==> config.mk <==
export PLATFORM = asap7
export DESIGN_NAME = ua_pipe
export DESIGN_NICKNAME = d
export VERILOG_FILES = /design/src/rtl/ua_pkg.sv /design/src/rtl/ua_alu.sv /design/src/rtl/ua_pipe.sv
export SDC_FILE = /design/constraint.sdc
export NUM_CORES = 1
export LEC_CHECK = 0
export ABC_AREA = 1
export BUFFER_PORTS_ARGS = -buffer_cell BUFx4_ASAP7_75t_R
export CORE_MARGIN = 1
export CORE_UTILIZATION = 64
export CORNER = BC
export CTS_CLUSTER_SIZE = 10
export DETAILED_ROUTE_END_ITERATION = 7
export MAX_ROUTING_LAYER = M5
export PLACE_DENSITY = 0.88
export SYNTH_ARGS = -nofsm -noshare
export SYNTH_HDL_FRONTEND = slang
export SYNTH_SLANG_ARGS = --single-unit
==> constraint.sdc <==
# times in ps, capacitances in fF
create_clock -name CLK -period 360 [get_ports CLK]
set_input_delay 36 -clock CLK [delete_from_list [all_inputs] [get_ports CLK]]
set_output_delay 36 -clock CLK [all_outputs]
set_load 2 [all_outputs]
==> src/rtl/ua_pkg.sv <==
// Shared opcodes and pipeline entry layout for the ua_pipe arithmetic unit.
// Optional feature macro: UA_OVF_EN adds the per-entry signed-overflow flag.
package ua_pkg;

  localparam int unsigned UA_DATA_W = 16;
  localparam int unsigned UA_TAG_W  = 3;

  localparam logic [2:0] OP_ADD = 3'b001;
  localparam logic [2:0] OP_SUB = 3'b010;
  localparam logic [2:0] OP_LD  = 3'b011;
  localparam logic [2:0] OP_ST  = 3'b100;

  // One pipeline slot; payload widths track the package defaults of ua_pipe.
  typedef struct packed {
    logic                 valid;
    logic [UA_TAG_W-1:0]  tag;
    logic [UA_DATA_W-1:0] data;
`ifdef UA_OVF_EN
    logic                 ovf;
`endif
  } ua_entry_t;

endpackage

==> src/rtl/ua_alu.sv <==
// Combinational opcode decode and arithmetic feeding slot 0 of ua_pipe.
// With UA_OVF_EN defined it also flags signed overflow of ADD/SUB.
module ua_alu
  import ua_pkg::*;
#(
  parameter int unsigned DATA_W = UA_DATA_W
) (
  input  logic [2:0]        op,
  input  logic [DATA_W-1:0] a,
  input  logic [DATA_W-1:0] b,
  output logic [DATA_W-1:0] res_c
`ifdef UA_OVF_EN
  ,
  output logic              ovf_c
`endif
);

  logic [DATA_W-1:0] sum;
  logic [DATA_W-1:0] diff;

  assign sum  = a + b;
  assign diff = a - b;

  // Illegal opcodes still produce an entry, with zero data.
  always_comb begin
    res_c = '0;
    case (op)
      OP_ADD, OP_LD, OP_ST: res_c = sum;
      OP_SUB:               res_c = diff;
      default:              res_c = '0;
    endcase
  end

`ifdef UA_OVF_EN
  always_comb begin
    ovf_c = 1'b0;
    case (op)
      OP_ADD:  ovf_c = (a[DATA_W-1] == b[DATA_W-1]) && (sum[DATA_W-1] != a[DATA_W-1]);
      OP_SUB:  ovf_c = (a[DATA_W-1] != b[DATA_W-1]) && (diff[DATA_W-1] != a[DATA_W-1]);
      default: ovf_c = 1'b0;
    endcase
  end
`endif

endmodule

==> src/rtl/ua_pipe.sv <==
// Pipelined Tomasulo arithmetic unit: LAT slots (1..8), results held for the CDB grant.
// Optional feature macro: UA_OVF_EN exposes the ovf port and its per-slot storage.
module ua_pipe
  import ua_pkg::*;
#(
  parameter int unsigned DATA_W = UA_DATA_W,
  parameter int unsigned TAG_W  = UA_TAG_W,
  parameter int unsigned LAT    = 3
) (
  input  logic                    CLK,
  input  logic                    CLR_N,
  input  logic                    start,
  input  logic [TAG_W-1:0]        ID_in,
  input  logic [DATA_W-1:0]       Dado1,
  input  logic [DATA_W-1:0]       Dado2,
  input  logic [2:0]              op,
  input  logic                    cdb_ack,
  output logic                    busy,
  output logic                    confirmacao,
  output logic [TAG_W+DATA_W-1:0] Resultado
`ifdef UA_OVF_EN
  ,
  output logic                    ovf
`endif
);

  logic [DATA_W-1:0] alu_res_c;
`ifdef UA_OVF_EN
  logic              alu_ovf_c;
`endif
  logic [LAT-1:0]    can_load;
  ua_entry_t         issue_entry;
  ua_entry_t         stage_q [LAT];

  ua_alu #(.DATA_W(DATA_W)) u_alu (
    .op    (op),
    .a     (Dado1),
    .b     (Dado2),
    .res_c (alu_res_c)
`ifdef UA_OVF_EN
    ,
    .ovf_c (alu_ovf_c)
`endif
  );

  // Advance enables ripple back from the output slot, so a grant frees slot 0 this cycle.
  always_comb begin
    can_load          = '0;
    can_load[LAT-1]   = !stage_q[LAT-1].valid || cdb_ack;
    for (int k = int'(LAT) - 2; k >= 0; k--) begin
      can_load[k] = !stage_q[k].valid || can_load[k+1];
    end
  end

  assign busy = !can_load[0];

  always_comb begin
    issue_entry       = '0;
    issue_entry.valid = start && can_load[0];
    issue_entry.tag   = ID_in;
    issue_entry.data  = alu_res_c;
`ifdef UA_OVF_EN
    issue_entry.ovf   = alu_ovf_c;
`endif
  end

  for (genvar k = 0; k < int'(LAT); k++) begin : g_slot
    ua_entry_t slot_q;
    ua_entry_t slot_d;
    ua_entry_t src;

    if (k == 0) begin : g_head
      assign src = issue_entry;
    end else begin : g_body
      assign src = stage_q[k-1];
    end

    // A loading slot takes whatever sits behind it, including an empty entry.
    always_comb begin
      slot_d = slot_q;
      if (can_load[k]) begin
        slot_d = src;
      end
    end

    always_ff @(posedge CLK) begin
      if (!CLR_N) begin
        slot_q <= '0;
      end else begin
        slot_q <= slot_d;
      end
    end

    assign stage_q[k] = slot_q;
  end

  assign confirmacao = stage_q[LAT-1].valid;
  assign Resultado   = {stage_q[LAT-1].tag, stage_q[LAT-1].data};
`ifdef UA_OVF_EN
  assign ovf         = stage_q[LAT-1].ovf;
`endif

endmodule

==> asap7_excerpts/config.mk <==
# Some lines of asap7/config.mk
# A value set with ?= is a default, which the design's own settings replace.
export DONT_USE_CELLS          = *x1p*_ASAP7* *xp*_ASAP7*
export DONT_USE_CELLS          += SDF* ICG*
export IO_PLACER_H             ?= M4
export IO_PLACER_V             ?= M5
export PLACE_DENSITY ?= 0.60
export MIN_ROUTING_LAYER       ?= M2
export MIN_CLK_ROUTING_LAYER   ?= M4
export MAX_ROUTING_LAYER       ?= M7
==> asap7_excerpts/tech.lef <==
# Some lines of asap7/lef/asap7_tech_1x_201209.lef
LAYER M1
  TYPE ROUTING ;
  DIRECTION VERTICAL ;
  PITCH 0.036 ;
  WIDTH 0.018 ;
END M1
LAYER M2
  TYPE ROUTING ;
  DIRECTION HORIZONTAL ;
  WIDTH 0.018 ;
  PITCH 0.045 0.036 ;
END M2
LAYER M3
  TYPE ROUTING ;
  DIRECTION VERTICAL ;
  PITCH 0.036 ;
  WIDTH 0.018 ;
END M3
LAYER M4
  TYPE ROUTING ;
  DIRECTION HORIZONTAL ;
  PITCH 0.048 ;
  WIDTH 0.024 ;
END M4
LAYER M5
  TYPE ROUTING ;
  DIRECTION VERTICAL ;
  PITCH 0.048 ;
  WIDTH 0.024 ;
END M5
LAYER M6
  TYPE ROUTING ;
  DIRECTION HORIZONTAL ;
  PITCH 0.064 ;
  WIDTH 0.032 ;
END M6
LAYER M7
  TYPE ROUTING ;
  DIRECTION VERTICAL ;
  PITCH 0.064 ;
  WIDTH 0.032 ;
  TYPE ROUTING ;
  DIRECTION VERTICAL ;
END M7
# Some lines of asap7/lef/asap7sc7p5t_28_R_1x_220121a.lef
SITE asap7sc7p5t
  CLASS CORE ;
  SIZE 0.054 BY 0.270 ;
END asap7sc7p5t
==> asap7_excerpts/setRC.tcl <==
# Some lines of asap7/setRC.tcl
# kohm/um and fF/um, for estimates until the routed wires are extracted.
set_layer_rc -layer M2 -resistance 4.62311E-02 -capacitance 1.84542E-01
set_layer_rc -layer M3 -resistance 3.63251E-02 -capacitance 1.53955E-01
set_layer_rc -layer M4 -resistance 2.03083E-02 -capacitance 1.89434E-01
set_layer_rc -layer M5 -resistance 1.93005E-02 -capacitance 1.71593E-01
set_layer_rc -layer M6 -resistance 1.18619E-02 -capacitance 1.76146E-01
set_layer_rc -layer M7 -resistance 1.25311E-02 -capacitance 1.47030E-01
set_wire_rc -signal -resistance 3.23151E-02 -capacitance 1.73323E-01
set_wire_rc -clock -resistance 5.13971E-02 -capacitance 1.44549E-01
==> asap7_excerpts/cells.lib <==
/* An excerpt, not the whole library; the values are those that the flow read. Cells: for some kinds
   of gate, the type with the most total area after synthesis. It also covers part of the worst
   setup path after layout. Some of that path's arcs have their delay table, with only the index
   points near the path's slews and loads. The other tables are samples, cut to their first index
   points. All files have the units and conditions of the first. Other cells, attributes and tables
   are omitted. */
/* asap7/lib/NLDM/asap7sc7p5t_INVBUF_RVT_FF_nldm_220122.lib.gz */
library (asap7sc7p5t_INVBUF_RVT_FF_nldm_211120) {
  delay_model : table_lookup;
  capacitive_load_unit (1,ff);
  leakage_power_unit : "1pW";
  time_unit : "1ps";
  voltage_unit : "1V";
  nom_temperature : 0;
  nom_voltage : 0.77;
  operating_conditions (PVT_0P77V_0C) {
    process : 1;
    temperature : 0;
    voltage : 0.77;
  }
  lu_table_template (delay_template_7x7_x1) {
    variable_1 : input_net_transition;
    variable_2 : total_output_net_capacitance;
  }
  cell (INVx1_ASAP7_75t_R) {
    area : 0.04374;
    leakage_power () {
      value : 32.6162;
    }
    pin (Y) {
      direction : output;
      function : "!A";
    }
    pin (A) {
      direction : input;
      capacitance : 0.683716;
      rise_capacitance : 0.683678;
      fall_capacitance : 0.683716;
    }
  }
  cell (INVx3_ASAP7_75t_R) {
    area : 0.0729;
    pin (Y) {
      direction : output;
      function : "!A";
      timing () {
        related_pin : "A";
        timing_sense : negative_unate;
        timing_type : combinational;
        cell_fall (delay_template_7x7_x1) {
          index_1 ("10, 20");
          index_2 ("2.88, 5.76");
          values ( \
            "6.47355, 8.99894", \
            "8.23703, 11.5694" \
          );
        }
      }
    }
    pin (A) {
      direction : input;
      capacitance : 1.95945;
      rise_capacitance : 1.95867;
      fall_capacitance : 1.95945;
    }
  }
}
/* asap7/lib/NLDM/asap7sc7p5t_OA_RVT_FF_nldm_211120.lib.gz */
library (asap7sc7p5t_OA_RVT_FF_nldm_211120) {
  lu_table_template (delay_template_7x7_x1) {
    variable_1 : input_net_transition;
    variable_2 : total_output_net_capacitance;
  }
  cell (OAI21x1_ASAP7_75t_R) {
    area : 0.11664;
    pin (Y) {
      direction : output;
      function : "(!A1 * !A2) + (!B)";
      timing () {
        related_pin : "A1";
        timing_sense : negative_unate;
        timing_type : combinational;
        cell_rise (delay_template_7x7_x1) {
          index_1 ("10, 20, 40");
          index_2 ("2.88, 5.76");
          values ( \
            "14.7337, 22.0504", \
            "17.9575, 25.3339", \
            "23.2044, 31.831" \
          );
        }
      }
    }
    pin (A1) {
      direction : input;
      capacitance : 1.23921;
      rise_capacitance : 1.23921;
      fall_capacitance : 1.22492;
    }
    pin (A2) {
      direction : input;
      capacitance : 1.07892;
      rise_capacitance : 1.07761;
      fall_capacitance : 1.07892;
    }
    pin (B) {
      direction : input;
      capacitance : 1.37889;
      rise_capacitance : 1.37827;
      fall_capacitance : 1.37889;
    }
  }
}
/* asap7/lib/NLDM/asap7sc7p5t_SIMPLE_RVT_FF_nldm_211120.lib.gz */
library (asap7sc7p5t_SIMPLE_RVT_FF_nldm_250407) {
  lu_table_template (delay_template_7x7) {
    variable_1 : input_net_transition;
    variable_2 : total_output_net_capacitance;
  }
  power_lut_template (power_template_7x7) {
    variable_1 : input_transition_time;
    variable_2 : total_output_net_capacitance;
  }
  cell (NAND2x1_ASAP7_75t_R) {
    area : 0.08748;
    cell_leakage_power : 73.0228;
    leakage_power () {
      value : 73.0228;
    }
    pin (Y) {
      direction : output;
      function : "(!A) + (!B)";
      internal_power () {
        related_pin : "B";
        rise_power (power_template_7x7) {
          index_1 ("5, 10");
          index_2 ("0.72, 1.44, 2.88");
          values ( \
            "0.258992, 0.283162, 0.305277", \
            "0.236216, 0.257186, 0.281577" \
          );
        }
      }
    }
    pin (A) {
      direction : input;
      capacitance : 1.07898;
      rise_capacitance : 1.07898;
      fall_capacitance : 1.04531;
    }
    pin (B) {
      direction : input;
      capacitance : 1.08055;
      rise_capacitance : 1.07894;
      fall_capacitance : 1.08055;
    }
  }
  cell (NAND3x2_ASAP7_75t_R) {
    area : 0.2916;
    pin (Y) {
      direction : output;
      function : "(!A) + (!B) + (!C)";
      timing () {
        related_pin : "A";
        timing_sense : negative_unate;
        timing_type : combinational;
        cell_fall (delay_template_7x7) {
          index_1 ("10, 20, 40");
          index_2 ("1.44, 2.88");
          values ( \
            "6.76008, 8.531", \
            "8.09697, 10.3867", \
            "9.5162, 12.5646" \
          );
        }
      }
    }
    pin (A) {
      direction : input;
      capacitance : 2.8911;
      rise_capacitance : 2.88096;
      fall_capacitance : 2.8911;
    }
    pin (B) {
      direction : input;
      capacitance : 2.82094;
      rise_capacitance : 2.82094;
      fall_capacitance : 2.73117;
    }
    pin (C) {
      direction : input;
      capacitance : 2.6173;
      rise_capacitance : 2.6173;
      fall_capacitance : 2.52003;
    }
  }
  cell (XOR2x2_ASAP7_75t_R) {
    area : 0.16038;
    pin (Y) {
      direction : output;
      function : "(A * !B) + (!A * B)";
      timing () {
        related_pin : "A";
        timing_sense : non_unate;
        timing_type : combinational;
        cell_rise (delay_template_7x7) {
          index_1 ("10, 20");
          index_2 ("1.44, 2.88, 5.76");
          values ( \
            "24.9618, 27.5928, 32.0635", \
            "27.5547, 30.1879, 34.6614" \
          );
        }
      }
    }
    pin (A) {
      direction : input;
      capacitance : 0.995826;
      rise_capacitance : 0.918719;
      fall_capacitance : 0.995826;
    }
    pin (B) {
      direction : input;
      capacitance : 1.08174;
      rise_capacitance : 1.08174;
      fall_capacitance : 1.0752;
    }
  }
}
/* asap7/lib/NLDM/asap7sc7p5t_SEQ_RVT_FF_nldm_220123.lib */
library (asap7sc7p5t_SEQ_RVT_FF_nldm_220123) {
  power_lut_template (passive_power_template_7x1) {
    variable_1 : input_transition_time;
  }
  cell (DFFHQNx1_ASAP7_75t_R) {
    area : 0.2916;
    leakage_power () {
      value : 150.698;
    }
    pin (QN) {
      direction : output;
      function : "IQN";
    }
    pin (CLK) {
      direction : input;
      capacitance : 0.52201;
      rise_capacitance : 0.517449;
      fall_capacitance : 0.52201;
      internal_power () {
        when : "(!D * !QN)";
        fall_power (passive_power_template_7x1) {
          index_1 ("5, 10");
          values ( \
            "0.729938, 0.724046" \
          );
        }
      }
    }
    pin (D) {
      direction : input;
      capacitance : 0.62135;
      rise_capacitance : 0.62135;
      fall_capacitance : 0.619256;
    }
    ff (IQN,IQNN) {
      clocked_on : "CLK";
      next_state : "!D";
    }
  }
}
## The excerpt's cells in the synthesized netlist

Instances and area:

| library cell | count | area (um2) |
|---|---|---|
| DFFHQNx1 | 60 | 17.496 |
| NAND2x1 | 72 | 6.299 |
| INVx1 | 105 | 4.593 |
| OAI21x1 | 34 | 3.966 |
| XOR2x2 | 14 | 2.245 |
| NAND3x2 | 2 | 0.583 |
| INVx3 | 2 | 0.146 |
| types not in the excerpt (23) | 266 | 29.291 |
| total | 555 | 64.619 |

## Cell delays on the worst setup path of the routed design

Loads are pin plus wire capacitance. Wire resistance can move a delay away from a plain table lookup.

| launch | value |
|---|---|
| kind | input -> register |
| input arrival | 36.0 ps |

Arc by arc:

| library cell | pins | transitions | input wire delay (ps) | input slew (ps) | fanout | output load (fF) | cell delay (ps) |
|---|---|---|---|---|---|---|---|
| BUFx4 | A to Y | rise to rise | 0.0 | 0.1 | 2 | 3.23 | 16.7 |
| INVx3 | A to Y | rise to fall | 0.2 | 10.3 | 2 | 3.95 | 7.4 |
| NAND3x2 | B to Y | fall to rise | 0.2 | 9.5 | 7 | 9.52 | 21.9 |
| BUFx3 | A to Y | rise to rise | 0.4 | 39.4 | 12 | 13.69 | 30.4 |
| NAND2x1 | B to Y | rise to fall | 1.6 | 32.8 | 1 | 1.06 | 9.8 |
| XOR2x2 | A to Y | fall to rise | 0.1 | 12.9 | 3 | 2.22 | 27.1 |
| XOR2x2 | A to Y | rise to rise | 0.2 | 11.4 | 3 | 3.55 | 28.9 |
| NAND2x1 | B to Y | rise to fall | 0.3 | 15.5 | 2 | 2.77 | 12.2 |
| OAI21x1 | A1 to Y | fall to rise | 0.1 | 17.0 | 3 | 5.18 | 22.6 |
| NAND3x2 | A to Y | rise to fall | 0.5 | 37.6 | 2 | 2.40 | 11.3 |
| AOI21x1 | A2 to Y | fall to rise | 0.2 | 16.0 | 2 | 3.12 | 16.2 |
| NOR2x1 | B to Y | rise to fall | 0.4 | 24.3 | 1 | 1.33 | 11.6 |
| NOR2x1 | B to Y | fall to rise | 0.2 | 13.3 | 1 | 1.16 | 9.3 |
| OAI21x1 | A2 to Y | rise to fall | 0.1 | 11.9 | 1 | 1.17 | 8.3 |
| AOI21x1 | A2 to Y | fall to rise | 0.1 | 23.8 | 1 | 0.78 | 11.3 |

| at the end point | value |
|---|---|
| arrival time | 285.8 ps |
| required time | 390.0 ps |
| setup slack | 104.1 ps |

==> impl_metrics.ini <==
[outcome]
outcome = complete, no violations

[route]
detail_route.wl_per_cell_um = 1.43
routed_wl_um = 985
drtIter0Drc = 71
vias = 4244
viasPerCell = 6.17
dr.pass1.iters = 4
route.detailed.drc = 0
ant_nets = 0

[cells_and_area]
area_growth_pct = 13.0
fillers = 564
diodes = 0
final_cells = 688
finalNetCount = 654
fin_util = 0.752
drive_gt1_frac = 0.356

[sta]
slew_headroom = 0.656
finalCritPeriodShare = 0.711
slew_viol_final = 0
final-setup-viol-count = 0
hold_violations = 0
layout_setup_ws_ps = 104
fmax_ghz = 3.91
rsz0062_at_grt = false
fin_skew_ps = 2.97
tightest_slew_ps = 110
finalCriticalPeriod_ps = 256
finalSetupTns_ps = 0

[floorplan]
die_h_um = 12.0
rows = 36
die_w_um = 12.0
die-area_um2 = 145
coreArea_um2 = 97.1
start_util = 0.665
io_pins = 63

[setup_path]
r2r-start = confirmacao
crit_path_end = g_slot[0].slot_q[13]
reg2reg_to = g_slot[1].slot_q[13]
r2r_slack_ps = 151
reg2reg_depth = 4
cp.arrival_ps = 286
path_max_fanout = 12
crit_path_start = op[2]
worst_setup_path_end_kind = register
crit_required_ps = 390
startpoint_type = input pin
crit_type = input pin to register

[cts]
cts.clk_slew.worst_paths_ps = 20
clock_sinks = 60
cts_setup_buffers = 0
cts_resized = 0
h-tree-depth = 3
cts_buffers = 9
holdBufCountCts = 0
root_buffer = BUFx2
tritoncts = done
clk_path_buf_depth = 2
clock_latency_ps = 44

[placement]
post-place-cells = 672
hpwl_um = 835
pre_cts_ws_ps = 59.0
io_buffers = 62
gp_congestion = 0.517

[global_routing]
grt_max_degree = 51
overflow = 0
grt_pass1_vias = 4261
track_usage = 0.117
grt_pass1_wl_um = 1780

[synthesis]
syn-num-nets = 598
ys_ff_latch = 60
synth_area_um2 = 64.6
synth_cell_types = 30
yosys_warnings = 1
synth.avg_cell_area_um2 = 0.116
yosysSeqAreaShare = 0.271
synthCells = 555

[power]
total_power_w = 0.000657
p_leak_nw = 47.7
p_per_area_nw_per_um2 = 9000
ir_worst_vdd_v = 0.00412

[flow_run]
maxCapViolations = 0

[worst_hold_path]
hp-class = input pin to register
## worst min path at each step
stage | start | to | cells past startpoint
after detailed placement | g_slot[0].slot_q[7] | g_slot[1].slot_q[7] | 1
after floorplan | g_slot[0].slot_q[7] | g_slot[1].slot_q[7] | 1
after global placement | g_slot[0].slot_q[7] | g_slot[1].slot_q[7] | 1
after global routing | start | g_slot[0].slot_q[19] | 2
final | start | g_slot[0].slot_q[19] | 2
after CTS | start | g_slot[0].slot_q[19] | 2
## layout make-up
cell class,count,area (um^2),area share
Clock buffer,15,1.18,0.0162
Clock inverter,1,0.0729,0.000999
Inverter,112,5.03,0.0689
Multi-Input combinational cell,363,40.5,0.555
Sequential cell,60,17.5,0.240
Tap cell,72,2.10,0.0288
Timing Repair Buffer,65,6.59,0.0903
## layer usage
layer | GRT usage | routed length, um | part of all wire
M6 | - | 0 | 0
M2 | 0.195 | 397 | 0.40
M5 | 0.0255 | 25 | 0.025
M4 | 0.0206 | 42 | 0.043
M3 | 0.192 | 520 | 0.53
M7 | - | 0 | 0
## report_power, final
| group | switching [W] | internal [W] |
|---|---|---|
| clock | 0.0000862 | 0.0000616 |
| sequential | 0.00000699 | 0.000273 |
| combinational | 0.000125 | 0.000104 |
| total | 0.000218 | 0.000438 |
## placed cells by master, fill, tap and decap left out, types with 5 or more instances in the layout
cell and n:
AND2x2 23, AND3x1 5, AO21x1 21, AOI21x1 39, BUFx2 13, BUFx4 62
DFFHQNx1 60, INVx1 105, INVx2 5, NAND2x1 72, NAND2x2 11, NAND3x1 15
NOR2x1 31, NOR2x2 13, NOR3x1 8, OA211x2 22, OA21x2 35, OAI21x1 34
XNOR2x2 7, XOR2x2 14
## registers in the layout (all words and copies together) (netlist names)
register,count
Resultado,19
confirmacao,1
g_slot.slot_q,40
## metrics by stage
stage | hold WS (ps) | cell area (um^2)
finish | 10.4 | 73.0
global placement | 35.3 | 71.7
global route | 5.71 | 73.0
floorplan | 34.5 | 64.6
CTS | 9.02 | 73.0
detailed placement | 36.5 | 71.7
## critical path, cell delays in order
cell and delay, ps:
BUFx4 17, INVx3 7, NAND3x2 22, BUFx3 30
NAND2x1 10, XOR2x2 27, XOR2x2 29, NAND2x1 12
OAI21x1 23, NAND3x2 11, AOI21x1 16, NOR2x1 12
NOR2x1 9, OAI21x1 8, AOI21x1 11
## kinds of logic (layout without fill, tap and decap cells)
| logic type | after synthesis | after routing | synth area share |
|---|---|---|---|
| buffers and inverters | 132 | 193 | 0.102 |
| AND/OR/NAND/NOR | 185 | 185 | 0.306 |
| AO/OA/AOI/OAI | 154 | 154 | 0.261 |
| XOR/XNOR | 23 | 23 | 0.0575 |
| adder cells (fa/ha/maj) | 1 | 1 | 0.00316 |
| flip-flops | 60 | 60 | 0.271 |
## cells in the mapped netlist, drive strengths merged
cell type	count	area [um^2]
AND2	24	2.16
FA	1	0.204
OA211	22	2.57
AO21	21	1.84
INV	112	5.03
OR2	3	0.262
NOR2	44	4.61
OA21	35	3.57
NOR3	8	1.28
NAND2	83	7.90
AOI21	39	4.55
DFFHQN	60	17.5
OAI21	34	3.97
AO32	3	0.350
BUF	20	1.57
AND3	5	0.437
XOR2	16	2.60
NAND3	17	2.99
XNOR2	7	1.12
OR5	1	0.117
Power figures use the tool's default switching activity.
